--- src/rtl/laser_window_ctrl.sv ---
// -----------------------------------------------------------------------------
// laser_window_ctrl
//   Laser gate for the MEMS scan path. Counts synchronised angle-flag pulses
//   since the last zero (mid-scan) flag and drives the laser from a
//   runtime-programmable table of NUM_WIN on/off windows. Includes arming
//   after the first zero pulse, a sticky missing-zero fault, and a restart
//   input that returns the controller to IDLE.
//
//   Optional feature macro: WIN_SHADOW_EN
//     defined   : table writes go to a shadow copy that is transferred to the
//                 active table on each zero edge and on restart, so the
//                 profile only changes at scan boundaries.
//     undefined : table writes update the active table directly.
// -----------------------------------------------------------------------------
module laser_window_ctrl #(
  parameter int CNT_W       = 12,
  parameter int NUM_WIN     = 4,
  parameter int SYNC_STG    = 2,
  parameter int ARM_CNT     = 601,
  parameter int TIMEOUT_CNT = 4000,
  localparam int IDX_W      = (NUM_WIN > 1) ? $clog2(NUM_WIN) : 1
) (
  input  logic             clk_50,
  input  logic             rst,
  input  logic             signal_angle,
  input  logic             signal_mid,
  input  logic             restart,
  input  logic             wr_en,
  input  logic [IDX_W-1:0] wr_idx,
  input  logic [CNT_W-1:0] wr_on,
  input  logic [CNT_W-1:0] wr_off,
  input  logic             wr_vld,
  output logic             laser,
  output logic [CNT_W-1:0] cnt,
  output logic             running,
  output logic             fault
);

  typedef enum logic [2:0] {
    ST_IDLE      = 3'd0,
    ST_WAIT_ZERO = 3'd1,
    ST_ARM       = 3'd2,
    ST_RUN       = 3'd3,
    ST_FAULT     = 3'd4
  } state_t;

  localparam logic [CNT_W-1:0] CNT_ONE     = {{(CNT_W-1){1'b0}}, 1'b1};
  localparam logic [CNT_W-1:0] CNT_MAX     = {CNT_W{1'b1}};
  localparam logic [CNT_W-1:0] ARM_VAL     = CNT_W'(ARM_CNT);
  localparam logic [CNT_W-1:0] TIMEOUT_VAL = CNT_W'(TIMEOUT_CNT);

  // Synchroniser chains and edge-detect history
  logic [SYNC_STG-1:0] angle_sync_r;
  logic [SYNC_STG-1:0] mid_sync_r;
  logic                angle_prev_r;
  logic                mid_prev_r;
  logic                angle_edge_s;
  logic                mid_edge_s;

  // Counter and FSM
  logic [CNT_W-1:0]    cnt_r;
  logic [CNT_W-1:0]    cnt_next_s;
  state_t              state_r;
  state_t              state_next_s;

  // Registered outputs
  logic                laser_r;
  logic                running_r;
  logic                fault_r;
  logic                hit_s;

  // Active window table
  logic                act_vld_r [NUM_WIN];
  logic [CNT_W-1:0]    act_on_r  [NUM_WIN];
  logic [CNT_W-1:0]    act_off_r [NUM_WIN];

  // Bring the asynchronous MEMS flags into clk_50 and keep one cycle of history
  always_ff @(posedge clk_50 or posedge rst) begin
    if (rst) begin
      angle_sync_r <= {SYNC_STG{1'b0}};
      mid_sync_r   <= {SYNC_STG{1'b0}};
      angle_prev_r <= 1'b0;
      mid_prev_r   <= 1'b0;
    end else begin
      angle_sync_r <= {angle_sync_r[SYNC_STG-2:0], signal_angle};
      mid_sync_r   <= {mid_sync_r[SYNC_STG-2:0], signal_mid};
      angle_prev_r <= angle_sync_r[SYNC_STG-1];
      mid_prev_r   <= mid_sync_r[SYNC_STG-1];
    end
  end

  assign angle_edge_s = angle_sync_r[SYNC_STG-1] & ~angle_prev_r;
  assign mid_edge_s   = mid_sync_r[SYNC_STG-1] & ~mid_prev_r;

  // Next count: restart and zero edge reload to 1 (zero beats a coincident angle edge)
  always_comb begin
    cnt_next_s = cnt_r;
    if (restart) begin
      cnt_next_s = CNT_ONE;
    end else if (mid_edge_s) begin
      cnt_next_s = CNT_ONE;
    end else if (angle_edge_s) begin
      if (cnt_r == CNT_MAX) begin
        cnt_next_s = cnt_r;
      end else begin
        cnt_next_s = cnt_r + CNT_ONE;
      end
    end else begin
      cnt_next_s = cnt_r;
    end
  end

  // Next state: restart forces one IDLE cycle; timeout only watched while armed or running
  always_comb begin
    state_next_s = state_r;
    if (restart) begin
      state_next_s = ST_IDLE;
    end else begin
      case (state_r)
        ST_IDLE: begin
          state_next_s = ST_WAIT_ZERO;
        end
        ST_WAIT_ZERO: begin
          if (mid_edge_s) begin
            state_next_s = ST_ARM;
          end else begin
            state_next_s = ST_WAIT_ZERO;
          end
        end
        ST_ARM: begin
          if (cnt_r >= TIMEOUT_VAL) begin
            state_next_s = ST_FAULT;
          end else if (cnt_r == ARM_VAL) begin
            state_next_s = ST_RUN;
          end else begin
            state_next_s = ST_ARM;
          end
        end
        ST_RUN: begin
          if (cnt_r >= TIMEOUT_VAL) begin
            state_next_s = ST_FAULT;
          end else begin
            state_next_s = ST_RUN;
          end
        end
        ST_FAULT: begin
          state_next_s = ST_FAULT;
        end
        default: begin
          state_next_s = ST_IDLE;
        end
      endcase
    end
  end

  // OR of all enabled windows containing the current count; on>=off never matches
  always_comb begin
    hit_s = 1'b0;
    for (int i = 0; i < NUM_WIN; i++) begin
      hit_s = hit_s | (act_vld_r[i] & (act_on_r[i] <= cnt_r) & (cnt_r < act_off_r[i]));
    end
  end

  // State, counter and registered outputs
  always_ff @(posedge clk_50 or posedge rst) begin
    if (rst) begin
      state_r   <= ST_IDLE;
      cnt_r     <= CNT_ONE;
      laser_r   <= 1'b0;
      running_r <= 1'b0;
      fault_r   <= 1'b0;
    end else begin
      state_r   <= state_next_s;
      cnt_r     <= cnt_next_s;
      laser_r   <= (state_next_s == ST_RUN) & hit_s;
      running_r <= (state_next_s == ST_RUN);
      fault_r   <= (state_next_s == ST_FAULT);
    end
  end

`ifdef WIN_SHADOW_EN
  logic                sh_vld_r [NUM_WIN];
  logic [CNT_W-1:0]    sh_on_r  [NUM_WIN];
  logic [CNT_W-1:0]    sh_off_r [NUM_WIN];

  // Host writes land in the shadow table
  always_ff @(posedge clk_50 or posedge rst) begin
    if (rst) begin
      for (int i = 0; i < NUM_WIN; i++) begin
        sh_vld_r[i] <= 1'b0;
        sh_on_r[i]  <= {CNT_W{1'b0}};
        sh_off_r[i] <= {CNT_W{1'b0}};
      end
    end else begin
      for (int i = 0; i < NUM_WIN; i++) begin
        if (wr_en && (wr_idx == IDX_W'(i))) begin
          sh_vld_r[i] <= wr_vld;
          sh_on_r[i]  <= wr_on;
          sh_off_r[i] <= wr_off;
        end
      end
    end
  end

  // Shadow becomes active only at a scan boundary (zero edge) or on restart
  always_ff @(posedge clk_50 or posedge rst) begin
    if (rst) begin
      for (int i = 0; i < NUM_WIN; i++) begin
        act_vld_r[i] <= 1'b0;
        act_on_r[i]  <= {CNT_W{1'b0}};
        act_off_r[i] <= {CNT_W{1'b0}};
      end
    end else if (mid_edge_s || restart) begin
      for (int i = 0; i < NUM_WIN; i++) begin
        act_vld_r[i] <= sh_vld_r[i];
        act_on_r[i]  <= sh_on_r[i];
        act_off_r[i] <= sh_off_r[i];
      end
    end
  end
`else
  // Host writes update the active table directly, visible next cycle
  always_ff @(posedge clk_50 or posedge rst) begin
    if (rst) begin
      for (int i = 0; i < NUM_WIN; i++) begin
        act_vld_r[i] <= 1'b0;
        act_on_r[i]  <= {CNT_W{1'b0}};
        act_off_r[i] <= {CNT_W{1'b0}};
      end
    end else begin
      for (int i = 0; i < NUM_WIN; i++) begin
        if (wr_en && (wr_idx == IDX_W'(i))) begin
          act_vld_r[i] <= wr_vld;
          act_on_r[i]  <= wr_on;
          act_off_r[i] <= wr_off;
        end
      end
    end
  end
`endif

  assign laser   = laser_r;
  assign cnt     = cnt_r;
  assign running = running_r;
  assign fault   = fault_r;

endmodule

--- config.mk ---
export PLATFORM = ihp-sg13g2
export DESIGN_NAME = laser_window_ctrl
export DESIGN_NICKNAME = d
export VERILOG_FILES = /design/src/rtl/laser_window_ctrl.sv
export SDC_FILE = /design/constraint.sdc
export NUM_CORES = 1
export LEC_CHECK = 0
export BUFFER_PORTS_ARGS = -buffer_cell sg13g2_buf_2
export CORE_MARGIN = 18
export CORE_UTILIZATION = 40
export CTS_CLUSTER_SIZE = 8
export DETAILED_ROUTE_END_ITERATION = 8
export GPL_TIMING_DRIVEN = 0
export PLACE_DENSITY = 0.68
export SLEW_MARGIN = 20
export SYNTH_ARGS = -nofsm -noshare
export SYNTH_HDL_FRONTEND = slang
export SYNTH_SLANG_ARGS = --single-unit
--- constraint.sdc ---
create_clock -name clk_50 -period 7.5 [get_ports clk_50]
set_input_delay 0.375 -clock clk_50 [delete_from_list [all_inputs] [get_ports clk_50]]
set_output_delay 0.375 -clock clk_50 [all_outputs]
set_load 0.1 [all_outputs]
After elaboration in Yosys (flattened, before gate mapping). Index checks and enable logic that the tools add are counted. Widths: inputs -> output; s select.

Word-level logic and storage cells: 77. Output and inout port bits: 15. Bits in registers: 124.

Magnitude comparators: 9. Multiplexer cells: 10. Bitwise gates (word level): 16. Eq/ne operators: 12. $add $sub $neg: 1. Reduce and logical (&&, ||, !) cells: 8.

Operators with widths (number): $le 12x12->1 (4); $lt 12x12->1 (4); $mux 12 (4); $pmux 3 s5 (1); $add 12x1->12 const B (1); $eq 12x10->1 const B (1); $eq 12x12->1 const B (1); $ge 12x12->1 const B (1); $and 1x1->1 (11); $eq 3x2->1 const B (3); $mux 3 (3); $eq 3x3->1 const B (2); $eq 2x2->1 const B (2); $logic_and 1x1->1 (4); $eq 3x1->1 const B (1); $logic_not 3->1 (1); $ne 3x3->1 const B (1); $or 1x1->1 (3); $reduce_bool 3->1 (1); $eq 2x1->1 const B (1); $logic_not 2->1 (1); $mux 2 (1); $not 1->1 (2); $reduce_and 2->1 (1); $mux 1 (1).

Logic depth before layout (Yosys ltp). Gate-level depths: netlist of the first run.

Word-level depth: 7. Gate-level depth with buffers: 10. Depth with buffers taken out: 8.

Worst setup path after synthesis of the first run. Ideal clock, no wire load.

Path type: register to register. From: register cnt_r[4] (netlist: cnt[4]). To: register laser_r (netlist: laser). Library setup time: 0.127 ns. Arrival time: 1.480 ns. Cell stages (with the launch flop): 10. Required time: 7.373 ns. Path slack: 5.893 ns. Cell sequence: dfrbpq_1 -> buf_4 -> xor2_1 -> nor4_1 -> and4_1 -> a21oi_1 -> nand2b_1 -> and4_1 -> a221oi_1 -> a21oi_1.

Cells in the longest elaborated chain, start to end: 7. Elaborated cells on any way between the ends: 28.

Ends and longest elaborated chain: start: declaration (RTL line 61) `logic [CNT_W-1:0] cnt_r;`; start signal: assignment (RTL line 174) `cnt_r <= cnt_next_s;`; branches (longest 6 deep; another with $ge 12x12->1); $and 1x1->1 (*) (RTL line 175) `laser_r <= (state_next_s == ST_RUN) & hit_s;`; end signal: assignment (RTL line 175); end: declaration (RTL line 67) `logic laser_r;`.

Mark *: on every way between the ends. A chain may end at the register's enable or synchronous reset.

Worst setup path after layout of the first run.
From: register cnt_r[6] (netlist: cnt[6]). To: register laser_r (netlist: laser).

The elaborated chain is that of the path after synthesis.

==> results by group, run 1 <==
Yosys
  – Syn Std Cell Area: 12500 sq um
  – Mapped Cells: 687
  – Top-area cell type share of the netlist area: 0.483
  – Seq/Total Area, Yosys: 0.483
  – Synthesized flop and latch total: 123
  – Mean Syn Cell Area: 18.2 sq um
  – Yosys warns: 1
  – Most used DFF post-synth: dfrbpq_1
  – Area leader, netlist: dfrbpq_1
  – Synth Net Count: 720
  – Synth unique cells: 37
  – Dominant cells by area after synthesis: dfrbpq_1 48%, mux2_1 13%, nand2b_1 4.3%

Detailed routing
  – Metal3 wire len: 12300 um
  – Routed Antenna Nets: 0
  – Via count: 5457
  – Pre-Repair DR Iteration Count: 4
  – DRC viols: 0
  – Vias per cell: 6.50
  – Iter 0 DRT Violations: 329
  – Top Metal Used: Metal5
  – Routed len/inst: 31.8 um
  – WL Metal4: 1150 um
  – Metal2 wire length: 13200 um
  – Drt total wl: 26600 um

Power and ir drop
  – P_sw: 0.000405 W
  – P_int: 0.00176 W
  – Flop pwr share: 0.491
  – PwrDens: 146 nW/um^2
  – Leakage: 1100 nW
  – IR drop worst, VDD: 2560 uV
  – Sw Share: 0.187
  – Combinational share of power: 0.097
  – Clock network power share: 0.412

Final layout
  – Nets: 869
  – Share of cells above drive strength 1: 0.162
  – Commonest non-fill, non-tap cell in the layout: dfrbpq_1
  – Most frequent cells in the layout: 123 x dfrbpq_1, 92 x mux2_1, 64 x buf_1, 59 x nand2b_1, 53 x buf_2
  – Diode count: 0
  – Synthesis-to-layout area growth: 18.7%

STA
  – Setup TNS: 0 ns
  – Crit share post-route: 0.262
  – Worst-Margin Slew: 0.387 ns
  – Final WS setup: 5.53 ns
  – Final hold viol count: 0
  – RSZ-0062 raised after global routing: false
  – Fin crit period: 1.97 ns
  – Final setup viols: 0
  – Slew HR: 0.846
  – Achievable Freq: 508 MHz
  – Clock Skew: 0.0307 ns
  – Slew Viols, Final: 0
  – Max-fanout violation count: 1

Worst setup path
  – Largest delay share family, worst path: buffers and inverters
  – Most used cell, CP: buf_1
  – Worst path bufs/invs: 4
  – Ordered list of cells on the worst path: buf_8 -> buf_1 -> buf_1 -> buf_1 -> nand2b_1 -> and2_1 -> o21ai_1 -> a221oi_1 -> a21oi_1 -> a221oi_1 -> a21oi_1
  – Slowest CP cell: dfrbpq_1
  – Crit. End Element: flop
  – Number of cells on the critical path: 11
  – Worst r2r path cells: 11
  – Worst Setup SP: cnt[6]$_DFFE_PP0P_
  – Startpoint Class: flop
  – Setup Crit Path Kind: reg -> reg
  – Crit path DAT: 2.19 ns
  – Crit-path max FO: 8
  – Reg-to-reg critical path endpoint: laser$_DFF_PP0_
  – Slowest stage delay, CP: 0.29 ns
  – Reg2Reg Setup Slack: 5.53 ns
  – Critical path endpoint: laser$_DFF_PP0_
  – FF-to-FF Start: cnt[6]$_DFFE_PP0P_
  – CP required: 7.72 ns

Placed design
  – Gpl congestion: 0.460
  – DP HPWL: 20400 um
  – Post-Place Worst Slack: 5.57 ns
  – IO buf count: 47

Global route
  – Grt total ovfl: 0
  – Number of global-route vias before repair: 5606
  – Tot GR Track Use: 0.0798
  – Initial antenna violation count: 0
  – Pin count of the biggest net entering global routing: 17
  – First-pass GRT wire length: 40200 um

Floorplanning
  – Core area: 30600 sq um
  – DIE AREA: 45200 sq um
  – Row count: 46
  – Die Y: 213 um
  – Initial Util: 0.408
  – Num ports: 48
  – N_taps: 0
  – Die width: 213 um

Flow run
  – Max Cap Violations: 0

Clock network
  – Post-CTS setup buffers: 0
  – Skew-Pair Late Insertion Delay: 0.38 ns
  – CTS Sinks: 123
  – Num CTS Buffers: 49
  – Worst-case clock buffer depth: 3
  – H-tree levels: 5
  – Clk root buf: buf_8
  – CTS tree: built
  – Clock transition at path regs: 0.03 ns

Run status
  – Failing checks: max-fanout violations
  – Outcome: finished, violations left

Hold path
  – Hold Crit Depth: 1
  – Hold Path Class: in -> reg
## synth_stat cells (all sizes together) (5+ instances only)
cell	n
a21oi	26
a221oi	15
a22oi	12
and2	5
and4	5
buf	37
dfrbpq	123
inv	33
mux2	92
nand2	35
nand2b	59
nand3	7
nand4	17
nor2	39
nor2b	47
nor3	15
nor4	16
o21ai	47
xnor2	29
xor2	14
## through the flow
stage	hold WS [ns]	total power [W]	utilization	instance area, sq um	std cells
5_1_grt	0.0100	0.00223	0.484	14800	839
6_report	0.0859	0.00216	0.484	14800	839
4_1_cts	0.0656	0.00217	0.483	14800	838
3_5_place_dp	0.186	0.00128	0.433	13300	784
3_3_place_gp	0.185	0.00127	0.422	12900	734
2_1_floorplan	0.184	0.00122	-	12500	687
## worst min-delay path by stage
stage,end,from
5_1_grt,mid_sync_r[0]$_DFF_PP0_,signal_mid
3_5_place_dp,angle_sync_r[1]$_DFF_PP0_,angle_sync_r[0]$_DFF_PP0_
6_report,mid_sync_r[0]$_DFF_PP0_,signal_mid
2_1_floorplan,angle_sync_r[1]$_DFF_PP0_,angle_sync_r[0]$_DFF_PP0_
3_3_place_gp,angle_sync_r[1]$_DFF_PP0_,angle_sync_r[0]$_DFF_PP0_
4_1_cts,angle_sync_r[0]$_DFF_PP0_,signal_angle
## kinds of logic (layout without fill, tap and decap cells)
group                  after synthesis  after routing  share of synthesized area
XOR/XNOR                            43             43                     0.0500
flip-flops                         123            123                      0.483
buffers and inverters               70            222                     0.0602
multiplexers                        92             92                      0.134
AND/OR/NAND/NOR                    257            257                      0.191
AO/OA/AOI/OAI                      102            102                     0.0829
## final cells by class
cell class | count | area (sq um)
multi-input combinational | 494 | 5710
timing repair buffer | 98 | 806
sequential | 123 | 6030
buffer | 37 | 559
clock buffer | 49 | 1500
fill | 1740 | 15800
inverter | 33 | 192
clock inverter | 5 | 27.2
## power by group through the flow
| stage | Sequential, W | Combinational, W | Clock, W |
|---|---|---|---|
| 2_1_floorplan | 0.00106 | 0.000159 | 0 |
| 3_3_place_gp | 0.00107 | 0.000199 | 0 |
| 3_5_place_dp | 0.00107 | 0.000207 | 0 |
| 4_1_cts | 0.00106 | 0.000209 | 0.000894 |
| 5_1_grt | 0.00107 | 0.000229 | 0.000932 |
| 6_report | 0.00106 | 0.000210 | 0.000890 |
## flip-flops by register name (all words and copies together) (netlist names)
name,cells
state_r,2
angle_sync_r,2
laser,1
act_vld_r,4
mid_prev_r,1
cnt,12
fault,1
angle_prev_r,1
act_off_r,48
act_on_r,48
running,1
mid_sync_r,2
## repair_timing
item,CTS,global route
resized for setup,0,0
hold buffers,0,1
endpoints found under the hold margin,0,1
## routing by layer
metal,GRT usage,up-vias
Metal2,0.191,2530
Metal5,0,-
Metal1,-,2797
Metal4,0.00108,4
Metal3,0.133,126
Note: power is estimated with default switching activity, not from simulation.
==> run 2: changes to the inputs <==
- clock period: 7.5 -> 1.9 ns (I/O delays scaled with it)
==> run 2 against run 1 <==
  * The run still ends with max-fanout violations unresolved
  * Critical path depth is the same
  * Via count grew 2.6%
  * Register-to-register slack lost 5.4 ns
  * First-iteration DRC count shrank 12%
  * Cell count grew 3.2%
  * Combinational power grew to 4.1 times the previous value
  * Sequential power grew to 4.0 times the previous value
  * Largest cell class unchanged
==> results by group, run 2 (synthesized netlist as in run 1, its figures left out) <==
Run status
  – Outcome: finished, violations left
  – Failing checks: max-fanout violations

Floorplanning
  – Num ports: 48 (unchanged)
  – Die width: 213 um (unchanged)
  – Die Y: 213 um (unchanged)
  – Row count: 46 (unchanged)
  – N_taps: 0 (unchanged)
  – Initial Util: 0.408 (unchanged)
  – Core area: 30600 sq um (unchanged)
  – DIE AREA: 45200 sq um (unchanged)

Hold path
  – Hold Crit Endpoint: act_off_r[45]$_DFFE_PP0P_
  – Hold Path Class: in -> reg
  – Hold Crit Depth: 3 (+2)
  – Worst Hold Launch: wr_idx[1]

Clock network
  – CTS Sinks: 123 (unchanged)
  – Clock transition at path regs: 0.02 ns (about the same)
  – Clk root buf: buf_8
  – CTS tree: built
  – Worst-case clock buffer depth: 3 (unchanged)
  – Num CTS Buffers: 49 (unchanged)
  – H-tree levels: 5 (unchanged)
  – Skew-Pair Late Insertion Delay: 0.37 ns (about the same)

Global route
  – Pin count of the biggest net entering global routing: 17 (unchanged)
  – First-pass GRT wire length: 41300 um (+2.7%)
  – Grt total ovfl: 0 (unchanged)
  – Number of global-route vias before repair: 5818 (+3.8%)
  – Tot GR Track Use: 0.0815 (+0.00170)
  – Initial antenna violation count: 0 (unchanged)

Placed design
  – DP HPWL: 20700 um (+1.5%)
  – Gpl congestion: 0.454 (-1.3%)
  – IO buf count: 47 (unchanged)
  – Cell Count Post-Placement: 783 (-0.13%)

Detailed routing
  – Routed Antenna Nets: 0 (unchanged)
  – Drt total wl: 27100 um (+1.7%)
  – DRC viols: 0 (unchanged)
  – Pre-Repair DR Iteration Count: 5 (+1)
  – Iter 0 DRT Violations: 290 (-12%)
  – Metal3 wire len: 12400 um (+1.2%)
  – Routed len/inst: 31.3 um (-1.4%)
  – Via count: 5598 (+2.6%)
  – Vias per cell: 6.46 (-0.61%)
  – Metal2 wire length: 13700 um (+3.7%)
  – WL Metal4: 980 um (-15%)

Worst setup path
  – Reg-to-reg critical path endpoint: laser$_DFF_PP0_
  – FF-to-FF Start: cnt[11]$_DFFE_PP0P_
  – Reg2Reg Setup Slack: 0.12 ns (-5.41 ns)
  – Crit. End Element: flop
  – Startpoint Class: flop
  – Setup Crit Path Kind: reg -> reg
  – Crit path DAT: 2.01 ns (-0.18 ns)
  – Worst r2r path cells: 11 (unchanged)
  – Crit-path max FO: 8 (unchanged)
  – CP required: 2.13 ns (-5.59 ns)

Final layout
  – Share of cells above drive strength 1: 0.172 (+0.00996)
  – Area of the multi-input gates: 5730 sq um (+0.35%)
  – Final cell count without fillers: 866 (+3.2%)
  – Nets: 896 (+3.1%)
  – # fillers: 1687 (-3.0%)
  – Seq. cell area: 6030 sq um (about the same)
  – Synthesis-to-layout area growth: 22.5%
  – Most frequent cells in the layout: 122 x dfrbpq_1, 92 x mux2_1, 61 x buf_2, 59 x nand2b_1, 56 x buf_1
  – Final Util: 0.500 (+0.0156)
  – Diode count: 0 (unchanged)
  – Commonest non-fill, non-tap cell in the layout: dfrbpq_1

Power and ir drop
  – P_int: 0.00697 W (+300%)
  – Leakage: 1080 nW (-1.5%)
  – P_sw: 0.00160 W (+290%)
  – IR drop worst, VDD: 5590 uV (+120%)
  – Sw Share: 0.187 (-0.000650)
  – PwrDens: 560 nW/um^2 (+280%)
  – Combinational share of power: 0.102 (+0.005)
  – Flop pwr share: 0.490 (about the same)
  – Clock network power share: 0.408 (-0.004)

STA
  – Crit share post-route: 0.938 (+0.675)
  – Slew HR: 0.851 (+0.00481)
  – Max-fanout violation count: 1 (unchanged)
  – Final hold viol count: 0 (unchanged)
  – Slew Viols, Final: 0 (unchanged)
  – Achievable Freq: 561 MHz (+10%)
  – Worst-Margin Slew: 0.375 ns (-0.0121 ns)
  – Clock Skew: 0.00653 ns (-0.0242 ns)
  – Fin crit period: 1.78 ns (-0.186 ns)
  – Final setup viols: 0 (unchanged)

Flow run
  – Max Cap Violations: 0 (unchanged)
-- run 2: cell count changes in the layout (fill, tap and decap cells not counted), sizes merged --
cell         change
dlygate4sd3     +27
-- run 2: critical path: stages, from the launching register on --
cell and delay [ns]:
dfrbpq_1 0.22, buf_16 0.10, buf_1 0.19, xor2_1 0.13
nor4_2 0.17, nand4_1 0.14, buf_2 0.12, nor4_2 0.17
or3_1 0.13, a21oi_1 0.07, a221oi_1 0.10, a21oi_1 0.11
-- run 2: how the worst max path moves through the flow --
stage	startpoint	endpoint	slack, ns	cells past startpoint
finish	cnt[11]$_DFFE_PP0P_	laser$_DFF_PP0_	0.12	11
global route	cnt[11]$_DFFE_PP0P_	laser$_DFF_PP0_	-0.02	11
CTS	cnt[9]$_DFFE_PP0P_	laser$_DFF_PP0_	0.01	10
detailed placement	cnt[6]$_DFFE_PP0P_	laser$_DFF_PP0_	-0.02	11
global placement	rst	cnt[10]$_DFFE_PP0P_	0.009	2
floorplan	cnt[4]$_DFFE_PP0P_	laser$_DFF_PP0_	0.29	9
-- run 2: cell type report --
type,instances,share of cell area
inverters,33,0.0127
multi-input cells,494,0.375
clock buffers,49,0.0983
repair buffers,125,0.0824
clock inverters,5,0.00178
flip-flops and latches,123,0.394
plain buffers,37,0.0365
-- run 2: through the flow --
step / TNS, ns / setup WS [ns] / power [W] / hold WS [ns] / area [sq um]
finish: 0 / 0.118 / 0.00857 / 0.0670 / 15300
CTS: 0 / 0.0116 / 0.00857 / 0.0458 / 15300
global placement: 0 / 0.00919 / 0.00500 / 0.185 / 12900
global route: -0.0190 / -0.0190 / 0.00885 / 0.0495 / 15300
detailed placement: -0.0225 / -0.0225 / 0.00504 / 0.184 / 13300
floorplan: 0 / 0.293 / 0.00479 / 0.127 / 12500
-- run 2: power groups by stage --
stage	sequential [W]	combinational (W)	clock, W
floorplan	0.00416	0.000629	0
detailed placement	0.00422	0.000818	0
global placement	0.00422	0.000783	0
CTS	0.00420	0.000861	0.00351
finish	0.00420	0.000870	0.00350
global route	0.00423	0.000949	0.00367
-- run 2: timing repair --
action                     in CTS  in global routing
gates resized for setup         2                  9
setup endpoints to repair       1                  1
hold buffers                   28                  0
hold endpoints to repair      107                  0
setup buffers                   0                  1
pin swaps                       0                  1
-- run 2: routing by layer --
metal | GRT usage | part of all wire
Metal2 | 0.197 | 0.51
Metal3 | 0.134 | 0.46
Metal4 | 0.000981 | 0.036
Metal5 | 0 | 0.00011
==> run 3: changes to the inputs <==
- PLACE_DENSITY: 0.68 -> 0.7
- clock period: 1.9 -> 1.6 ns (I/O delays scaled with it)
==> run 3 against run 2 <==
  * The run ends with max-fanout violations, negative setup slack unresolved
  * Fmax up 11%
  * Via count is 0.93% higher
  * Hold slack worse by 0.015 ns
  * Critical endpoint unchanged
  * Largest power group unchanged
  * Non-clock buffer count is 19 higher
==> results by group, run 3 (synthesized netlist as in run 1, its figures left out) <==
Floorplanning
  – Num ports: 48 (unchanged)
  – Core area: 30600 sq um (unchanged)
  – N_taps: 0 (unchanged)
  – Initial Util: 0.408 (unchanged)
  – Row count: 46 (unchanged)
  – DIE AREA: 45200 sq um (unchanged)
  – Die Y: 213 um (unchanged)
  – Die width: 213 um (unchanged)

Worst setup path
  – Crit. End Element: flop
  – Slowest CP cell: or4_1
  – Crit path DAT: 1.83 ns (-0.18 ns)
  – Most used cell, CP: nor3_1
  – CP required: 1.83 ns (-0.30 ns)
  – Startpoint Class: flop
  – Crit-path max FO: 7 (-1)
  – Slowest stage delay, CP: 0.24 ns (+0.02 ns)
  – Setup Crit Path Kind: reg -> reg
  – Ordered list of cells on the worst path: buf_8 -> buf_1 -> nand2_1 -> nor3_1 -> nor3_1 -> o21ai_1 -> a21o_1 -> a22oi_1 -> or4_1 -> a21oi_2

STA
  – Max-fanout violation count: 1 (unchanged)
  – Final setup viols: 1 (+1)
  – Final hold viol count: 0 (unchanged)
  – Clock Skew: 0.00451 ns (-0.00203 ns)
  – Achievable Freq: 625 MHz (+11%)
  – Worst-Margin Slew: 0.376 ns (+0.00180 ns)
  – RSZ-0062 raised after global routing: true
  – Slew HR: 0.850 (about the same)
  – Final WS setup: -0.000248 ns (-0.118 ns)
  – Slew Viols, Final: 0 (unchanged)
  – Fin crit period: 1.60 ns (-0.182 ns)
  – Crit share post-route: 1.00 (+0.0623)

Detailed routing
  – Routed Antenna Nets: 0 (unchanged)
  – Via count: 5650 (+0.93%)
  – DRC viols: 0 (unchanged)
  – Iter 0 DRT Violations: 339 (+17%)
  – Drt total wl: 27500 um (+1.6%)
  – Vias per cell: 6.38 (-1.2%)
  – Pre-Repair DR Iteration Count: 5 (unchanged)
  – Routed len/inst: 31.1 um (-0.55%)

Clock network
  – Worst-case clock buffer depth: 3 (unchanged)
  – Num CTS Buffers: 49 (unchanged)
  – CTS tree: built
  – CTS Sinks: 123 (unchanged)
  – Clock transition at path regs: 0.02 ns (about the same)
  – H-tree levels: 5 (unchanged)
  – Clk root buf: buf_8
  – Skew-Pair Late Insertion Delay: 0.37 ns (about the same)

Power and ir drop
  – PwrDens: 646 nW/um^2 (+15%)
  – Leakage: 1060 nW (-1.5%)
  – Tot Pwr: 0.0102 W (+19%)
  – IR drop worst, VDD: 7470 uV (+34%)

Placed design
  – Gpl congestion: 0.455 (+0.31%)
  – IO buf count: 47 (unchanged)
  – Post-Place Worst Slack: -0.329 ns (-0.306 ns)
  – DP HPWL: 20700 um (about the same)
  – Post-DP Area: 13300 sq um (about the same)
  – Cell Count Post-Placement: 782 (-0.13%)

Flow run
  – Max Cap Violations: 0 (unchanged)

Global route
  – Initial antenna violation count: 0 (unchanged)
  – First-pass GRT wire length: 41400 um (+0.14%)
  – Grt total ovfl: 0 (unchanged)
  – Number of global-route vias before repair: 5692 (-2.2%)
  – Pin count of the biggest net entering global routing: 17 (unchanged)
  – Tot GR Track Use: 0.0813 (-0.000108)

Final layout
  – Diode count: 0 (unchanged)
  – Most frequent cells in the layout: 116 x dfrbpq_1, 92 x mux2_1, 61 x buf_1, 58 x nand2b_1, 54 x buf_2
  – Final cell count without fillers: 885 (+2.2%)
  – Nets: 915 (+2.1%)
  – Synthesis-to-layout area growth: 26.5%
  – Final Util: 0.516 (+0.0159)
  – Commonest non-fill, non-tap cell in the layout: dfrbpq_1
  – Final instance area: 15800 sq um (+3.2%)
  – Share of cells above drive strength 1: 0.195 (+0.0234)

Run status
  – Outcome: finished, violations left
  – Failing checks: max-fanout violations, negative setup slack

Hold path
  – Hold Path Class: in -> reg
## run 3: cell type report
cell class	count	area, sq um
Fill cell	1662	14800
Sequential cell	123	6040
Multi-Input combinational cell	494	5750
Timing Repair Buffer	146	1700
Clock buffer	49	1500
Buffer	35	568
Inverter	33	203
Clock inverter	5	27.2
## run 3: per-stage QoR
step	setup TNS, ns	hold WS, ns
finish	-0.000248	0.0518
global route	-0.0602	0.0323
CTS	0	0.0349
detailed placement	-0.585	0.171
global placement	-27.46	0.172
floorplan	0	0.112
## run 3: what timing repair did
item	CTS	global route
gates resized for setup	44	26
gates cloned	0	0
setup endpoints to repair	7	2
endpoints found under the hold margin	108	0
setup buffers	7	16
pin swaps	12	15
hold buffers	28	0
## run 3: path summary, 6_finish.rpt
kind	endpoint	from	slack [ns]	cells after the start
min	act_off_r[46]$_DFFE_PP0P_	wr_idx[1]	0.05	3
max reg2reg	laser$_DFF_PP0_	cnt[0]$_DFFE_PP1P_	-0.0002	10
max in group asynchronous	act_on_r[26]$_DFFE_PP0P_	rst	0.84	5
max	laser$_DFF_PP0_	cnt[0]$_DFFE_PP1P_	-0.0002	10
min in group asynchronous	cnt[3]$_DFFE_PP0P_	rst	0.19	3
min reg2reg	angle_sync_r[1]$_DFF_PP0_	angle_sync_r[0]$_DFF_PP0_	0.19	0
## run 3: power by group
part | internal [W] | switching (W)
Sequential | 0.00473 | 0.000259
Clock | 0.00297 | 0.00119
Combinational | 0.000597 | 0.000463
Total | 0.00829 | 0.00191
## run 3: critical path, delay by kind of cell, from the launching register on
| family | cells | cell delay, ns |
|---|---|---|
| compound gates | 4 | 0.47 |
| buf+inv | 2 | 0.28 |
| simple gates | 4 | 0.53 |
| flops | 1 | 0.18 |
## run 3: metal layers
| layer | wire [um] | global-route usage |
|---|---|---|
| Metal5 | 28 | 0 |
| Metal4 | 990 | 0.00265 |
| Metal3 | 12600 | 0.132 |
| Metal2 | 13900 | 0.197 |
